$ cat src/rtl/tlc_monitor.sv
// rtl/tlc_monitor.sv - traffic-light sequence monitor sampling tlc outputs on slowclk ticks
//
// Purpose: tracks the S0..S4 light sequence seen on hwy/cntry, measures per-state
//   dwell, counts completed cycles and flags safety / sequence violations.
// Ports:
//   clk       in   system clock, rising edge
//   clr       in   synchronous active-high reset
//   slowclk   in   tlc slow clock level; rising edge seen in clk domain = one tick
//   X         in   country-road car sensor
//   hwy       in   highway light (0=R 1=Y 2=G 3=illegal)
//   cntry     in   country light, same encoding
//   state_id  out  tracked state 0..4, 7 = INIT/unsynced
//   dwell     out  ticks in current state (saturating)
//   cycles    out  completed S4->S0 transitions (wrapping)
//   viol      out  one-clk pulse on a violating tick
//   err       out  sticky violation flag
//   err_code  out  code of the first violation
module tlc_monitor #(
  parameter int YDLY = 3,
  parameter int RDLY = 2,
  parameter int DW   = 4,
  parameter int CW   = 16
) (
  input  logic          clk,
  input  logic          clr,
  input  logic          slowclk,
  input  logic          X,
  input  logic [1:0]    hwy,
  input  logic [1:0]    cntry,
  output logic [2:0]    state_id,
  output logic [DW-1:0] dwell,
  output logic [CW-1:0] cycles,
  output logic          viol,
  output logic          err,
  output logic [2:0]    err_code
);

  typedef enum logic [2:0] {
    S0   = 3'd0,
    S1   = 3'd1,
    S2   = 3'd2,
    S3   = 3'd3,
    S4   = 3'd4,
    INIT = 3'd7
  } state_t;

  state_t          r_state;
  logic [DW-1:0]   r_dwell;
  logic [CW-1:0]   r_cycles;
  logic            r_viol;
  logic            r_err;
  logic [2:0]      r_err_code;
  logic            r_slowclk_d;
  logic            r_prev_x;

  logic            w_tick;
  logic            w_conflict;
  state_t          w_obs;
  state_t          w_succ;
  state_t          w_nstate;
  logic [DW-1:0]   w_ndwell;
  logic [2:0]      w_code;
  logic            w_cyc_inc;

  assign w_tick = slowclk & ~r_slowclk_d;

  // Decode the light pair; anything outside the five legal pairs is a conflict.
  always_comb begin
    w_conflict = 1'b0;
    w_obs      = INIT;
    case ({hwy, cntry})
      4'b10_00: w_obs = S0;
      4'b01_00: w_obs = S1;
      4'b00_00: w_obs = S2;
      4'b00_10: w_obs = S3;
      4'b00_01: w_obs = S4;
      default:  w_conflict = 1'b1;
    endcase
  end

  assign w_succ = (r_state == S4) ? S0 : state_t'(r_state + 3'd1);

  // Next tracked state/dwell and violation code for the current sample.
  // Checks 3/4/5 apply to mutually exclusive source states, so at most one fires.
  always_comb begin
    w_nstate  = r_state;
    w_ndwell  = r_dwell;
    w_code    = 3'd0;
    w_cyc_inc = 1'b0;
    if (r_state == INIT) begin
      if (w_conflict) begin
        w_code = 3'd1;
      end else begin
        w_nstate = w_obs;
        w_ndwell = DW'(1);
      end
    end else if (w_conflict) begin
      w_code   = 3'd1;
      w_nstate = INIT;
      w_ndwell = '0;
    end else if (w_obs == r_state) begin
      w_ndwell = (r_dwell == {DW{1'b1}}) ? r_dwell : r_dwell + DW'(1);
    end else if (w_obs == w_succ) begin
      if ((r_state == S1 || r_state == S4) && r_dwell < DW'(YDLY))
        w_code = 3'd3;
      else if (r_state == S2 && r_dwell < DW'(RDLY))
        w_code = 3'd4;
      else if (r_state == S0 && !r_prev_x)
        w_code = 3'd5;
      w_cyc_inc = (r_state == S4);
      w_nstate  = w_obs;
      w_ndwell  = DW'(1);
    end else begin
      // Out-of-order legal pattern: report and resync to what is observed.
      w_code   = 3'd2;
      w_nstate = w_obs;
      w_ndwell = DW'(1);
    end
  end

  always_ff @(posedge clk) begin
    if (clr) begin
      r_state     <= INIT;
      r_dwell     <= '0;
      r_cycles    <= '0;
      r_viol      <= 1'b0;
      r_err       <= 1'b0;
      r_err_code  <= 3'd0;
      r_slowclk_d <= 1'b0;
      r_prev_x    <= 1'b0;
    end else begin
      r_slowclk_d <= slowclk;
      r_viol      <= 1'b0;
      if (w_tick) begin
        r_state  <= w_nstate;
        r_dwell  <= w_ndwell;
        r_prev_x <= X;
        if (w_cyc_inc) r_cycles <= r_cycles + CW'(1);
        r_viol <= (w_code != 3'd0);
        // Only the first violation is latched; later codes are ignored.
        if (w_code != 3'd0 && !r_err) begin
          r_err      <= 1'b1;
          r_err_code <= w_code;
        end
      end
    end
  end

  assign state_id = r_state;
  assign dwell    = r_dwell;
  assign cycles   = r_cycles;
  assign viol     = r_viol;
  assign err      = r_err;
  assign err_code = r_err_code;

endmodule

$ cat config.mk
export PLATFORM = asap7
export DESIGN_NAME = tlc_monitor
export DESIGN_NICKNAME = d
export VERILOG_FILES = /design/src/rtl/tlc_monitor.sv
export SDC_FILE = /design/constraint.sdc
export NUM_CORES = 1
export LEC_CHECK = 0
export BUFFER_PORTS_ARGS = -buffer_cell BUFx4_ASAP7_75t_R
export CORE_ASPECT_RATIO = 0.75
export CORE_MARGIN = 1
export CORE_UTILIZATION = 50
export CORNER = TC
export CTS_BUF_LIST = BUFx4_ASAP7_75t_R BUFx8_ASAP7_75t_R
export DETAILED_ROUTE_END_ITERATION = 10
export HOLD_SLACK_MARGIN = 10.0
export PLACE_DENSITY_LB_ADDON = 0.3
export SLEW_MARGIN = 30
export SYNTH_ARGS = -nofsm -noshare
export SYNTH_HDL_FRONTEND = slang
export SYNTH_SLANG_ARGS = --single-unit
$ cat constraint.sdc
# times in ps, capacitances in fF
create_clock -name clk -period 300 [get_ports clk]
set_input_delay 30 -clock clk [delete_from_list [all_inputs] [get_ports clk]]
set_output_delay 30 -clock clk [all_outputs]
set_load 3 [all_outputs]
# --- Word-level counts from Yosys, hierarchy flattened ---
# Cells that the tools add are included.
word_totals:
  register_bits: 30
  output_inout_bits: 28
op_classes:
  n_addsub: 3
  n_lt_le_gt_ge: 2
  eq_ne: 14
  n_mux: 23
  n_bitwise: 3
  reduce_logical: 16
ops:
  columns: ["cell", "count"]
  rows:
  - ["$mux W3", 12]
  - ["$mux W4", 5]
  - ["$add A16 B1 Y16 const B", 1]
  - ["$pmux W3 S5", 1]
  - ["$eq A4 B4 Y1 const B", 2]
  - ["$lt A4 B2 Y1 const B", 2]
  - ["$eq A3 B3 Y1", 2]
  - ["$eq A3 B3 Y1 const B", 2]
  - ["$reduce_and A3 Y1", 2]
  - ["$mux W1", 5]
  - ["$reduce_or A5 Y1", 1]
  - ["$add A4 B1 Y4 const B", 1]
  - ["$eq A4 B1 Y1 const B", 1]
  - ["$eq A4 B2 Y1 const B", 1]
  - ["$eq A4 B3 Y1 const B", 1]
  - ["$logic_and A1 B1 Y1", 4]
  - ["$logic_not A4 Y1", 1]
  - ["$ne A4 B4 Y1 const B", 1]
  - ["$reduce_and A2 Y1", 2]
  - ["$add A3 B1 Y3 const B", 1]
  - ["$eq A3 B1 Y1 const B", 1]
  - ["$eq A3 B2 Y1 const B", 1]
  - ["$logic_not A3 Y1", 1]
  - ["$ne A3 B3 Y1 const B", 1]
  - ["7 further kinds", 9]

# --- Longest topological paths before layout ---
# Gate-level depths: netlist of run 1.
logic_depth:
  depth_word: 12
  mapped_depth: 8

# --- Worst setup path after synthesis of run 1 ---
# No wires, ideal clock.
synth_timing:
  kind: "reg2reg"
  from: "register r_state[1], in the netlist state_id[1]"
  to: "register r_cycles[9], in the netlist cycles[9]"
  setup_time_ps: 20.4
  t_arrival_ps: 308.7
  required_time_ps: 279.6
  setup_slack_ps: -29.1
  path_stages_with_launch: 9
  n_path_buf: 2
  cell_sequence: "DFFHQNx1 BUFx2 XOR2x2 OA21x2 XOR2x2 OR5x1 BUFx6f OR4x1 NAND2x2"
synth_between:
  elab_chain_len: 8
  word_cells_on_any_way: 11
  classes_between: "add/sub: 1; eq/ne: 4; mux: 5; reduce/logical: 1"
synth_lines:
  columns: ["element", "line_no", "text"]
  rows:
  - ["start, declared", "47", "state_t r_state;"]
  - ["start signal, assigned", "135", "r_state <= w_nstate;"]
  - ["$add A3 B1 Y3 / $eq A3 B3 Y1 (equally long branches)", "81, 110", null]
  - ["$mux W3", "81", "assign w_succ = (r_state == S4) ? S0 : state_t'(r_state + 3'd1);"]
  - ["$eq A3 B3 Y1", "103", "end else if (w_obs == w_succ) begin"]
  - ["$mux W1", "103", null]
  - ["$mux W1", "101", "end else if (w_obs == r_state) begin"]
  - ["$mux W1", "97", "end else if (w_conflict) begin"]
  - ["$mux W1 (*)", "90", "if (r_state == INIT) begin"]
  - ["$reduce_and A2 Y1 (no source line) (*)", null, null]
  - ["end signal, assigned", "138", "if (w_cyc_inc) r_cycles <= r_cycles + CW'(1);"]
  - ["end, declared", "49", "logic [CW-1:0] r_cycles;"]
# Mark *: on every way between the ends. The rest lies on a longest branch, timed or not.
# A chain may end at the register's enable or synchronous reset.

# --- Worst setup path after layout of run 1 ---
layout_timing:
  from: "register r_cycles[2], in the netlist cycles[2]"
  to: "register r_cycles[15], in the netlist cycles[15]"
layout_between:
  elab_chain_len: 1
layout_lines:
  columns: ["element", "line_no"]
  rows:
  - ["$add A16 B1 Y16", "138"]
# No other way between the ends.

==> reports/metrics.yaml, run 1 <==
synthesis:
  async_flop_share_pct: 0
  syn_nets: 234
  yosys_register_bits: 30
  synth_area_per_cell_um2: 0.1238
  synthTopCellsByCount: "INVx1 (34), DFFHQNx1 (30), OAI21x1 (14), NAND2x1 (13)"
  synth_top_area_share_pct: 31.27
  ys_top_cells_by_area: "DFFHQNx1 (31%), OAI21x1 (5.8%), XNOR2x2 (5.7%), INVx1 (5.3%), NAND2x1 (4.1%)"
  netlist_area_um2: 27.98
  synth_cells: 226
  synth-seq-area-share_pct: 31.27
  yosys.area.top_type: "DFFHQNx1"
  synth_cell_types: 32
  yosysMostFrequentCell: "INVx1"
  synth_ff_type: "DFFHQNx1"
  yosys_warnings: 1
worst_setup_path:
  crit_path_frequent_cell: "OR5x1"
  critPathSlowestCell: "DFFHQNx1"
  critPathBufInv: 0
  r2r_slack_ps: 3
  cp_cell_sequence: "OR3x1 > OR4x1 > OR5x1 > OR5x1 > XNOR2x2 > AND2x2"
  cp.required_ps: 344
  critPathCaptureType: "register"
  critPathArrivalTime_ps: 341
  slowest_delay_ps: 55
  start_kind: "register"
  critical_path.top_delay_family: "simple AND/OR/NAND/NOR gates"
  cp_max_fo: 3
  critical_path_class: "register to register"
clocking:
  clkLatencyLatePin_ps: 55
  clockBufferDepth: 2
  clock_sinks: 30
  cts-root-buf: "BUFx4"
  clk_pin_slew_worst_paths_ps: 18
  cts_tree: "done"
  cts_buffers: 5
  htreeDepth: 2
cells_and_area:
  fin_util_pct: 69.67
  syn2layout_area_growth_pct: 32.78
  drive_gt1_share_pct: 48.05
  finalNetCount: 316
  diodes: 0
sta:
  rsz0062_at_grt: "true"
  slew_headroom_pct: 73.01
  timing.final.crit_share_pct: 98.91
  tns_ps: 0
  tightestPinTransition_ps: 86.38
  final.min_clock_period_ps: 296.7
  whs_ps: 15.36
  max_freq_ghz: 3.370
  slew_violations: 0
  final_hold_viol_count: 0
  final.setup_skew_ps: 3.770
  setup_viol: 0
  worst_slack_ps: 3.274
detailed_routing:
  m4_length_um: 57
  vias: 2320
  wl_per_cell_um: 1.520
  wl_m2_um: 223
  drc: 0
  drtIter0Drc: 49
  detail_route.vias_per_cell: 6.554
  drt_pass1_iterations: 2
  antenna_left: 0
  wl_m3_um: 234
  routed_wl_um: 538
floorplan:
  core_region_area_um2: 53.32
  row_count: 23
  die_y_um: 8.478
  die_w_um: 10.64
  dieArea_um2: 90.18
  start_util_pct: 52.47
  io_pins: 36
pwr:
  pwr_density_cell_mw_per_mm2: 7047
  p_leak_nw: 40.77
  fin_total_pwr_mw: 0.2618
  vdd_drop_max_v: 0.003106
global_route:
  grt_pass1_wl_um: 894
  grt_pass1_vias: 2115
  grt_max_degree: 17
  grt.total_usage_pct: 7.714
  grt_remaining_overflow: 0
placed_design:
  pre_cts_slack_ps: -14.17
  routabilityCongestion: 0.5383
  post-dp-hpwl_um: 425.8
  port_buffers: 35
run_status:
  status: "finished, final reports clean"
worst_hold_path:
  hp-class: "input pin to register"
job:
  maxCapViolCount: 0
metal layers:
metal	vias to the layer above	track usage [%]	share of wire (%)
M7	-	0	0
M4	25	3.217	11
M6	0	0	0
M2	1216	17.85	41
M1	946	-	-
M5	0	2.889	4.1
M3	133	13.85	43
through the flow:
stage	instances	cell area, um^2
6_report	354	37.15
5_1_grt	354	37.15
4_1_cts	347	36.45
3_5_place_dp	337	35.56
3_3_place_gp	337	35.56
2_1_floorplan	226	28.07
layout make-up:
type,instances,area [um^2]
clock inverter,2,0.1166
timing repair buffer,86,8.209
multi-input combinational,151,16.74
tap,46,1.341
sequential,30,8.748
clock buffer,5,0.5103
inverter,34,1.487
fill,298,16.17
kinds of logic after synthesis:
kind of cell	after synthesis	synth area share (%)
simple gates	80	27.93
compound gates	55	22.72
buf+inv	45	9.015
flops	30	31.27
xor+xnor	15	8.598
fa+ha+maj	1	0.4690
layout by cell type, fill, tap and decap left out, types with 3 or more instances in the layout:
| master | Yosys | final |
|---|---|---|
| AND2x2 | 11 | 11 |
| AND3x1 | 10 | 10 |
| AND4x1 | 3 | 3 |
| AND5x1 | 3 | 3 |
| AO21x1 | 12 | 12 |
| AO32x1 | 6 | 6 |
| AOI21x1 | 4 | 4 |
| BUFx3 | 0 | 45 |
| BUFx4 | 0 | 40 |
| BUFx6f | 2 | 3 |
| DFFHQNx1 | 30 | 30 |
| INVx1 | 34 | 34 |
| NAND2x1 | 13 | 13 |
| NAND2x2 | 3 | 3 |
| NOR2x1 | 4 | 4 |
| OA211x2 | 7 | 7 |
| OA21x2 | 7 | 7 |
| OAI21x1 | 14 | 14 |
| OR2x2 | 5 | 5 |
| OR3x1 | 12 | 11 |
| OR4x1 | 7 | 6 |
| OR5x1 | 6 | 6 |
| XNOR2x2 | 10 | 10 |
| XOR2x2 | 5 | 5 |
flip-flops by register name, indices dropped and copies added (netlist names):
register and count:
cycles 16, err 1, state_id 3, r_prev_x 1, r_slowclk_d 1, dwell 4, err_code 3, viol 1
power breakdown:
part	total, mW	leakage (nW)	switching [mW]	internal (mW)
clock	0.0724	0.699	0.0406	0.0318
sequential	0.123	6.59	0.00200	0.121
combinational	0.0664	33.5	0.0317	0.0347
final timing paths:
path | from | end | cells after the start
worst max-delay path | cycles[2]$_SDFFE_PP0P_ | cycles[15]$_SDFFE_PP0P_ | 6
worst min-delay path | X | r_prev_x$_SDFFE_PP0P_ | 2
worst max register to register | cycles[2]$_SDFFE_PP0P_ | cycles[15]$_SDFFE_PP0P_ | 6
worst min register to register | cycles[13]$_SDFFE_PP0P_ | cycles[13]$_SDFFE_PP0P_ | 1
timing repair:
action,4_1_cts,5_1_grt
hold buffers,2,0
hold endpoints to repair,2,0
pin swaps,2,11
setup endpoints to repair,3,11
setup buffers,1,7
gates resized for setup,2,1
Note: power is estimated with default switching activity, not from simulation.
==> run 2, diff against run 1 <==
--- a/config.mk
+++ b/config.mk
@@ -14,6 +14,7 @@
 export DETAILED_ROUTE_END_ITERATION = 10
 export HOLD_SLACK_MARGIN = 10.0
 export PLACE_DENSITY_LB_ADDON = 0.3
+export SETUP_SLACK_MARGIN = 50.0
 export SLEW_MARGIN = 30
 export SYNTH_ARGS = -nofsm -noshare
 export SYNTH_HDL_FRONTEND = slang
==> run 2 against run 1 <==
The run now ends with setup timing unresolved. Critical path depth stayed put. Clock skew is 0.57 ps lower. Non-clock buffer count stayed put. Power is 7.3% higher. Worst setup slack worse by 8.5 ps. Final area is 2.3% higher. First-iteration DRC count is 14% lower. Register-to-register slack worse by 9 ps. Combinational power is 6.2% higher. Worst hold slack worse by 3.1 ps. Critical endpoint unchanged.
==> reports/metrics.yaml, run 2 (synthesized netlist as in run 1, its figures left out) <==
global_route:
  grt_util_m4_pct: 3.081
  use_m3_pct: 13.67
  grt_remaining_overflow: 0
  grt-busiest-layer: "M2"
  grt.total_usage_pct: 7.846
  globalRoutem2Util_pct: 19.14
  grt_max_degree: 17
  grt_pass1_wl_um: 909
  grt_pass1_vias: 2060
placed_design:
  dpl-instance-area_um2: 35.43
  placed_cells: 334
  post-dp-hpwl_um: 420.4
  port_buffers: 35
  routabilityCongestion: 0.5564
cells_and_area:
  final_cells: 355
  drive_gt1_share_pct: 49.51
  final_design_area_no_fill_um2: 38.00
  syn2layout_area_growth_pct: 35.80
  final_cell_mix: "BUFx3 (41), BUFx4 (40), INVx1 (32)"
  finalNetCount: 316
  diodes: 0
  layout_commonest_cell: "BUFx3"
  largest_reg_flops: 16
floorplan:
  dieArea_um2: 90.18
  core_region_area_um2: 53.32
  die_y_um: 8.478
  start_util_pct: 52.47
  row_count: 23
  die_w_um: 10.64
  io_pins: 36
worst_hold_path:
  worstHoldStart: "clr"
  hp-class: "input pin to register"
worst_setup_path:
  cp_cell_sequence: "OR3x1 > OR4x1 > OR5x1 > OR5x1 > XNOR2x2 > AND2x2"
  slowest_delay_ps: 55
  cp.required_ps: 345
  cp_max_fo: 4
  start_kind: "register"
  crit_start: "cycles[1]$_SDFFE_PP0P_"
  critPathSlowestCell: "DFFHQNx1"
  critical_path_class: "register to register"
  critPathArrivalTime_ps: 351
  r2r_start: "cycles[1]$_SDFFE_PP0P_"
  critPathCaptureType: "register"
  crit_path_frequent_cell: "OR5x1"
sta:
  tightestPinTransition_ps: 91.82
  timing.final.crit_share_pct: 101.8
  rsz0062_at_grt: "true"
  final.setup_skew_ps: 3.196
  max_freq_ghz: 3.276
  worst_slack_ps: -5.267
  final.min_clock_period_ps: 305.3
  slew_violations: 0
  slew_headroom_pct: 71.31
  setup_viol: 4
  final_hold_viol_count: 0
detailed_routing:
  drc: 0
  drtIter0Drc: 42
  drt_pass1_iterations: 4
  detail_route.vias_per_cell: 6.634
  antenna_left: 0
  routed_wl_um: 557
  wl_per_cell_um: 1.569
  vias: 2355
pwr:
  vdd_drop_max_v: 0.003164
  p_leak_nw: 42.87
  pwr_density_cell_mw_per_mm2: 7392
  fin_total_pwr_mw: 0.2809
clocking:
  cts-root-buf: "BUFx4"
  clkLatencyLatePin_ps: 54
  htreeDepth: 2
  clk_pin_slew_worst_paths_ps: 20
  clock_sinks: 30
  cts_buffers: 5
  clockBufferDepth: 2
  cts_tree: "done"
job:
  maxCapViolCount: 0
run_status:
  violations: "setup timing"
  status: "complete, but fails checks"
## run 2: per-stage QoR
stage | util [%] | setup slack (ps) | TNS [ps] | hold WS (ps)
detailed placement | 66.45 | -15.13 | -107.8 | 57.25
global route | 71.26 | -12.96 | -42.45 | 11.05
CTS | 70.36 | -4.409 | -6.574 | 11.51
finish | 71.26 | -5.267 | -7.448 | 12.25
global placement | 66.45 | -12.52 | -90.94 | 55.53
floorplan | - | -18.55 | -77.50 | 37.04
## run 2: per-layer routing
layer	wire (um)	vias up
M7	0	-
M6	0	0
M5	18	0
M4	52	28
M3	252	132
M2	233	1248
M1	-	947
## run 2: area by class of cell
cell class	instances	area [um^2]
repair buffers	86	8.661
clock inverters	2	0.1458
inverters	34	1.560
fillers	279	15.32
flip-flops and latches	30	8.748
well taps	46	1.341
clock buffers	6	0.6853
multi-input cells	151	16.85
## run 2: where the power goes
part	internal [mW]	switching, mW
registers	0.121	0.00207
logic	0.0372	0.0333
clock network	0.0438	0.0435
## run 2: repair_timing
action / CTS / global route
hold endpoints to repair: 1 / 0
setup buffers: 7 / 5
gates resized for setup: 12 / 3
pin swaps: 23 / 12
hold buffers: 1 / 0
endpoints found under the setup margin: 26 / 26
## run 2: path summary, 6_finish.rpt
path                               to  slack, ps  cells past startpoint
max           cycles[15]$_SDFFE_PP0P_         -5                      6
min          state_id[2]$_SDFFE_PP1P_         12                      2
max reg2reg   cycles[15]$_SDFFE_PP0P_         -5                      6
min reg2reg   cycles[13]$_SDFFE_PP0P_         58                      1
## run 2: critical path: cells and delay by family, from the launching register on
family	cells	cell delay, ps
DFF	1	55
and+or+nand+nor	5	208
xor gates and xnor gates	1	31
==> run 3, diff against run 2 <==
--- a/config.mk
+++ b/config.mk
@@ -15,6 +15,7 @@
 export HOLD_SLACK_MARGIN = 10.0
 export PLACE_DENSITY_LB_ADDON = 0.3
 export SETUP_SLACK_MARGIN = 50.0
+export SKIP_CTS_REPAIR_TIMING = 1
 export SLEW_MARGIN = 30
 export SYNTH_ARGS = -nofsm -noshare
 export SYNTH_HDL_FRONTEND = slang
==> run 3 against run 2 <==
The run still ends with setup timing unresolved. Maximum frequency shrank 0.29%. First-iteration DRC count up 17%. Worst setup slack lost 0.89 ps. Global-route usage decreased by 0.35 points. Clock power decreased by 0.5%. Core utilization shrank 0.19 points. Clock skew is 0.44 ps higher. Count of clock-buffer cells in the layout stayed put. Register-to-register slack about the same. Routed wire length is 0.54% higher. Via count grew 0.17%. Sequential share of layout area increased by 0.062 points. Critical path type unchanged.
==> reports/metrics.yaml, run 3 (synthesized netlist as in run 1, its figures left out) <==
run_status:
  status: "complete, but fails checks"
  violations: "setup timing"
clocking:
  cts_tree: "done"
  clk_pin_slew_worst_paths_ps: 19
  clkLatencyLatePin_ps: 55
  cts_buffers: 5
  cts-root-buf: "BUFx4"
  clockBufferDepth: 2
  htreeDepth: 2
  clock_sinks: 30
detailed_routing:
  wl_per_cell_um: 1.569
  antenna_left: 0
  drtIter0Drc: 49
  detail_route.vias_per_cell: 6.608
  routed_wl_um: 560
  vias: 2359
  drc: 0
  drt_pass1_iterations: 4
job:
  maxCapViolCount: 0
worst_setup_path:
  critPathSlowestCell: "OR5x1"
  critical_path.top_delay_family: "simple AND/OR/NAND/NOR gates"
  critical_path_class: "register to register"
  critPathBufInv: 0
  cp_cell_sequence: "OR3x1 > OR4x1 > OR5x1 > OR5x1 > XNOR2x2 > AND2x2"
  start_kind: "register"
  slowest_delay_ps: 54
  critPathArrivalTime_ps: 349
  cp_max_fo: 4
  crit_path_frequent_cell: "OR5x1"
  critPathCaptureType: "register"
  r2r_start: "cycles[2]$_SDFFE_PP0P_"
  crit_start: "cycles[2]$_SDFFE_PP0P_"
  cp.required_ps: 343
global_route:
  grt_remaining_overflow: 0
  grt-busiest-layer: "M2"
  grt_util_m4_pct: 2.945
  grt.total_usage_pct: 7.496
  grt_max_degree: 17
  globalRoutem2Util_pct: 18.36
  grt_pass1_wl_um: 869
  use_m3_pct: 13.19
  grt_pass1_vias: 2005
floorplan:
  die_y_um: 8.478
  io_pins: 36
  start_util_pct: 52.47
  row_count: 23
  die_w_um: 10.64
  dieArea_um2: 90.18
  core_region_area_um2: 53.32
sta:
  setup_viol: 4
  final.setup_skew_ps: 3.633
  slew_headroom_pct: 71.85
  max_freq_ghz: 3.266
  rsz0062_at_grt: "true"
  timing.final.crit_share_pct: 102.1
  slew_violations: 0
  worst_slack_ps: -6.161
  tns_ps: -9.831
  final.min_clock_period_ps: 306.2
  final_hold_viol_count: 0
  tightestPinTransition_ps: 90.09
cells_and_area:
  final_cell_mix: "BUFx3 (44), BUFx4 (40), INVx1 (32)"
  syn2layout_area_growth_pct: 35.44
  diodes: 0
  finalNetCount: 318
  layout_commonest_cell: "BUFx3"
  nFillCells: 276
  largest_reg_flops: 16
  drive_gt1_share_pct: 49.52
  final_cells: 357
worst_hold_path:
  worstHoldStart: "clr"
  hp-class: "input pin to register"
placed_design:
  placed_cells: 334
  port_buffers: 35
  post-dp-hpwl_um: 420.4
  routabilityCongestion: 0.5564
pwr:
  vdd_drop_max_v: 0.003152
  p_leak_nw: 42.41
  pwr_density_cell_mw_per_mm2: 7396
[run 3: worst paths after layout]
check / to / slack [ps] / cells past startpoint
setup / recovery: cycles[15]$_SDFFE_PP0P_ / -6 / 6
hold / removal: state_id[2]$_SDFFE_PP1P_ / 13 / 2
setup reg to reg: cycles[15]$_SDFFE_PP0P_ / -6 / 6
hold reg to reg: cycles[13]$_SDFFE_PP0P_ / 58 / 1
[run 3: stage by stage]
stage                     setup WS (ps)  util (%)  power [mW]  area, um^2  hold slack, ps
after floorplan                  -18.55         -      0.1721       28.08           37.04
after global placement           -12.52     66.45      0.1921       35.43           55.53
after detailed placement         -15.13     66.45      0.1924       35.43           57.25
after CTS                        -8.612     68.01      0.2752       36.26           4.522
after global routing             -12.96     71.07      0.2873       37.89           11.05
final                            -6.161     71.07      0.2803       37.89           12.80
[run 3: metal layers]
layer	routed length, um	vias up
M1	-	951
M2	230	1244
M3	260	140
M4	55	24
M5	14	0
M6	0	0
M7	0	-
[run 3: cell type report]
cell class              instances  area [um^2]  area share (%)
flip-flops and latches         30        8.748           23.09
repair buffers                 88        8.661           22.85
clock buffers                   6       0.6853           1.808
clock inverters                 2       0.1458          0.3848
inverters                      34        1.516           4.002
well taps                      46        1.341           3.540
multi-input cells             151        16.80           44.32
[run 3: where the power goes]
group          internal [mW]  total (mW)  switching (mW)
clock                 0.0438      0.0869          0.0431
combinational         0.0372      0.0704          0.0332
sequential             0.121       0.123         0.00205
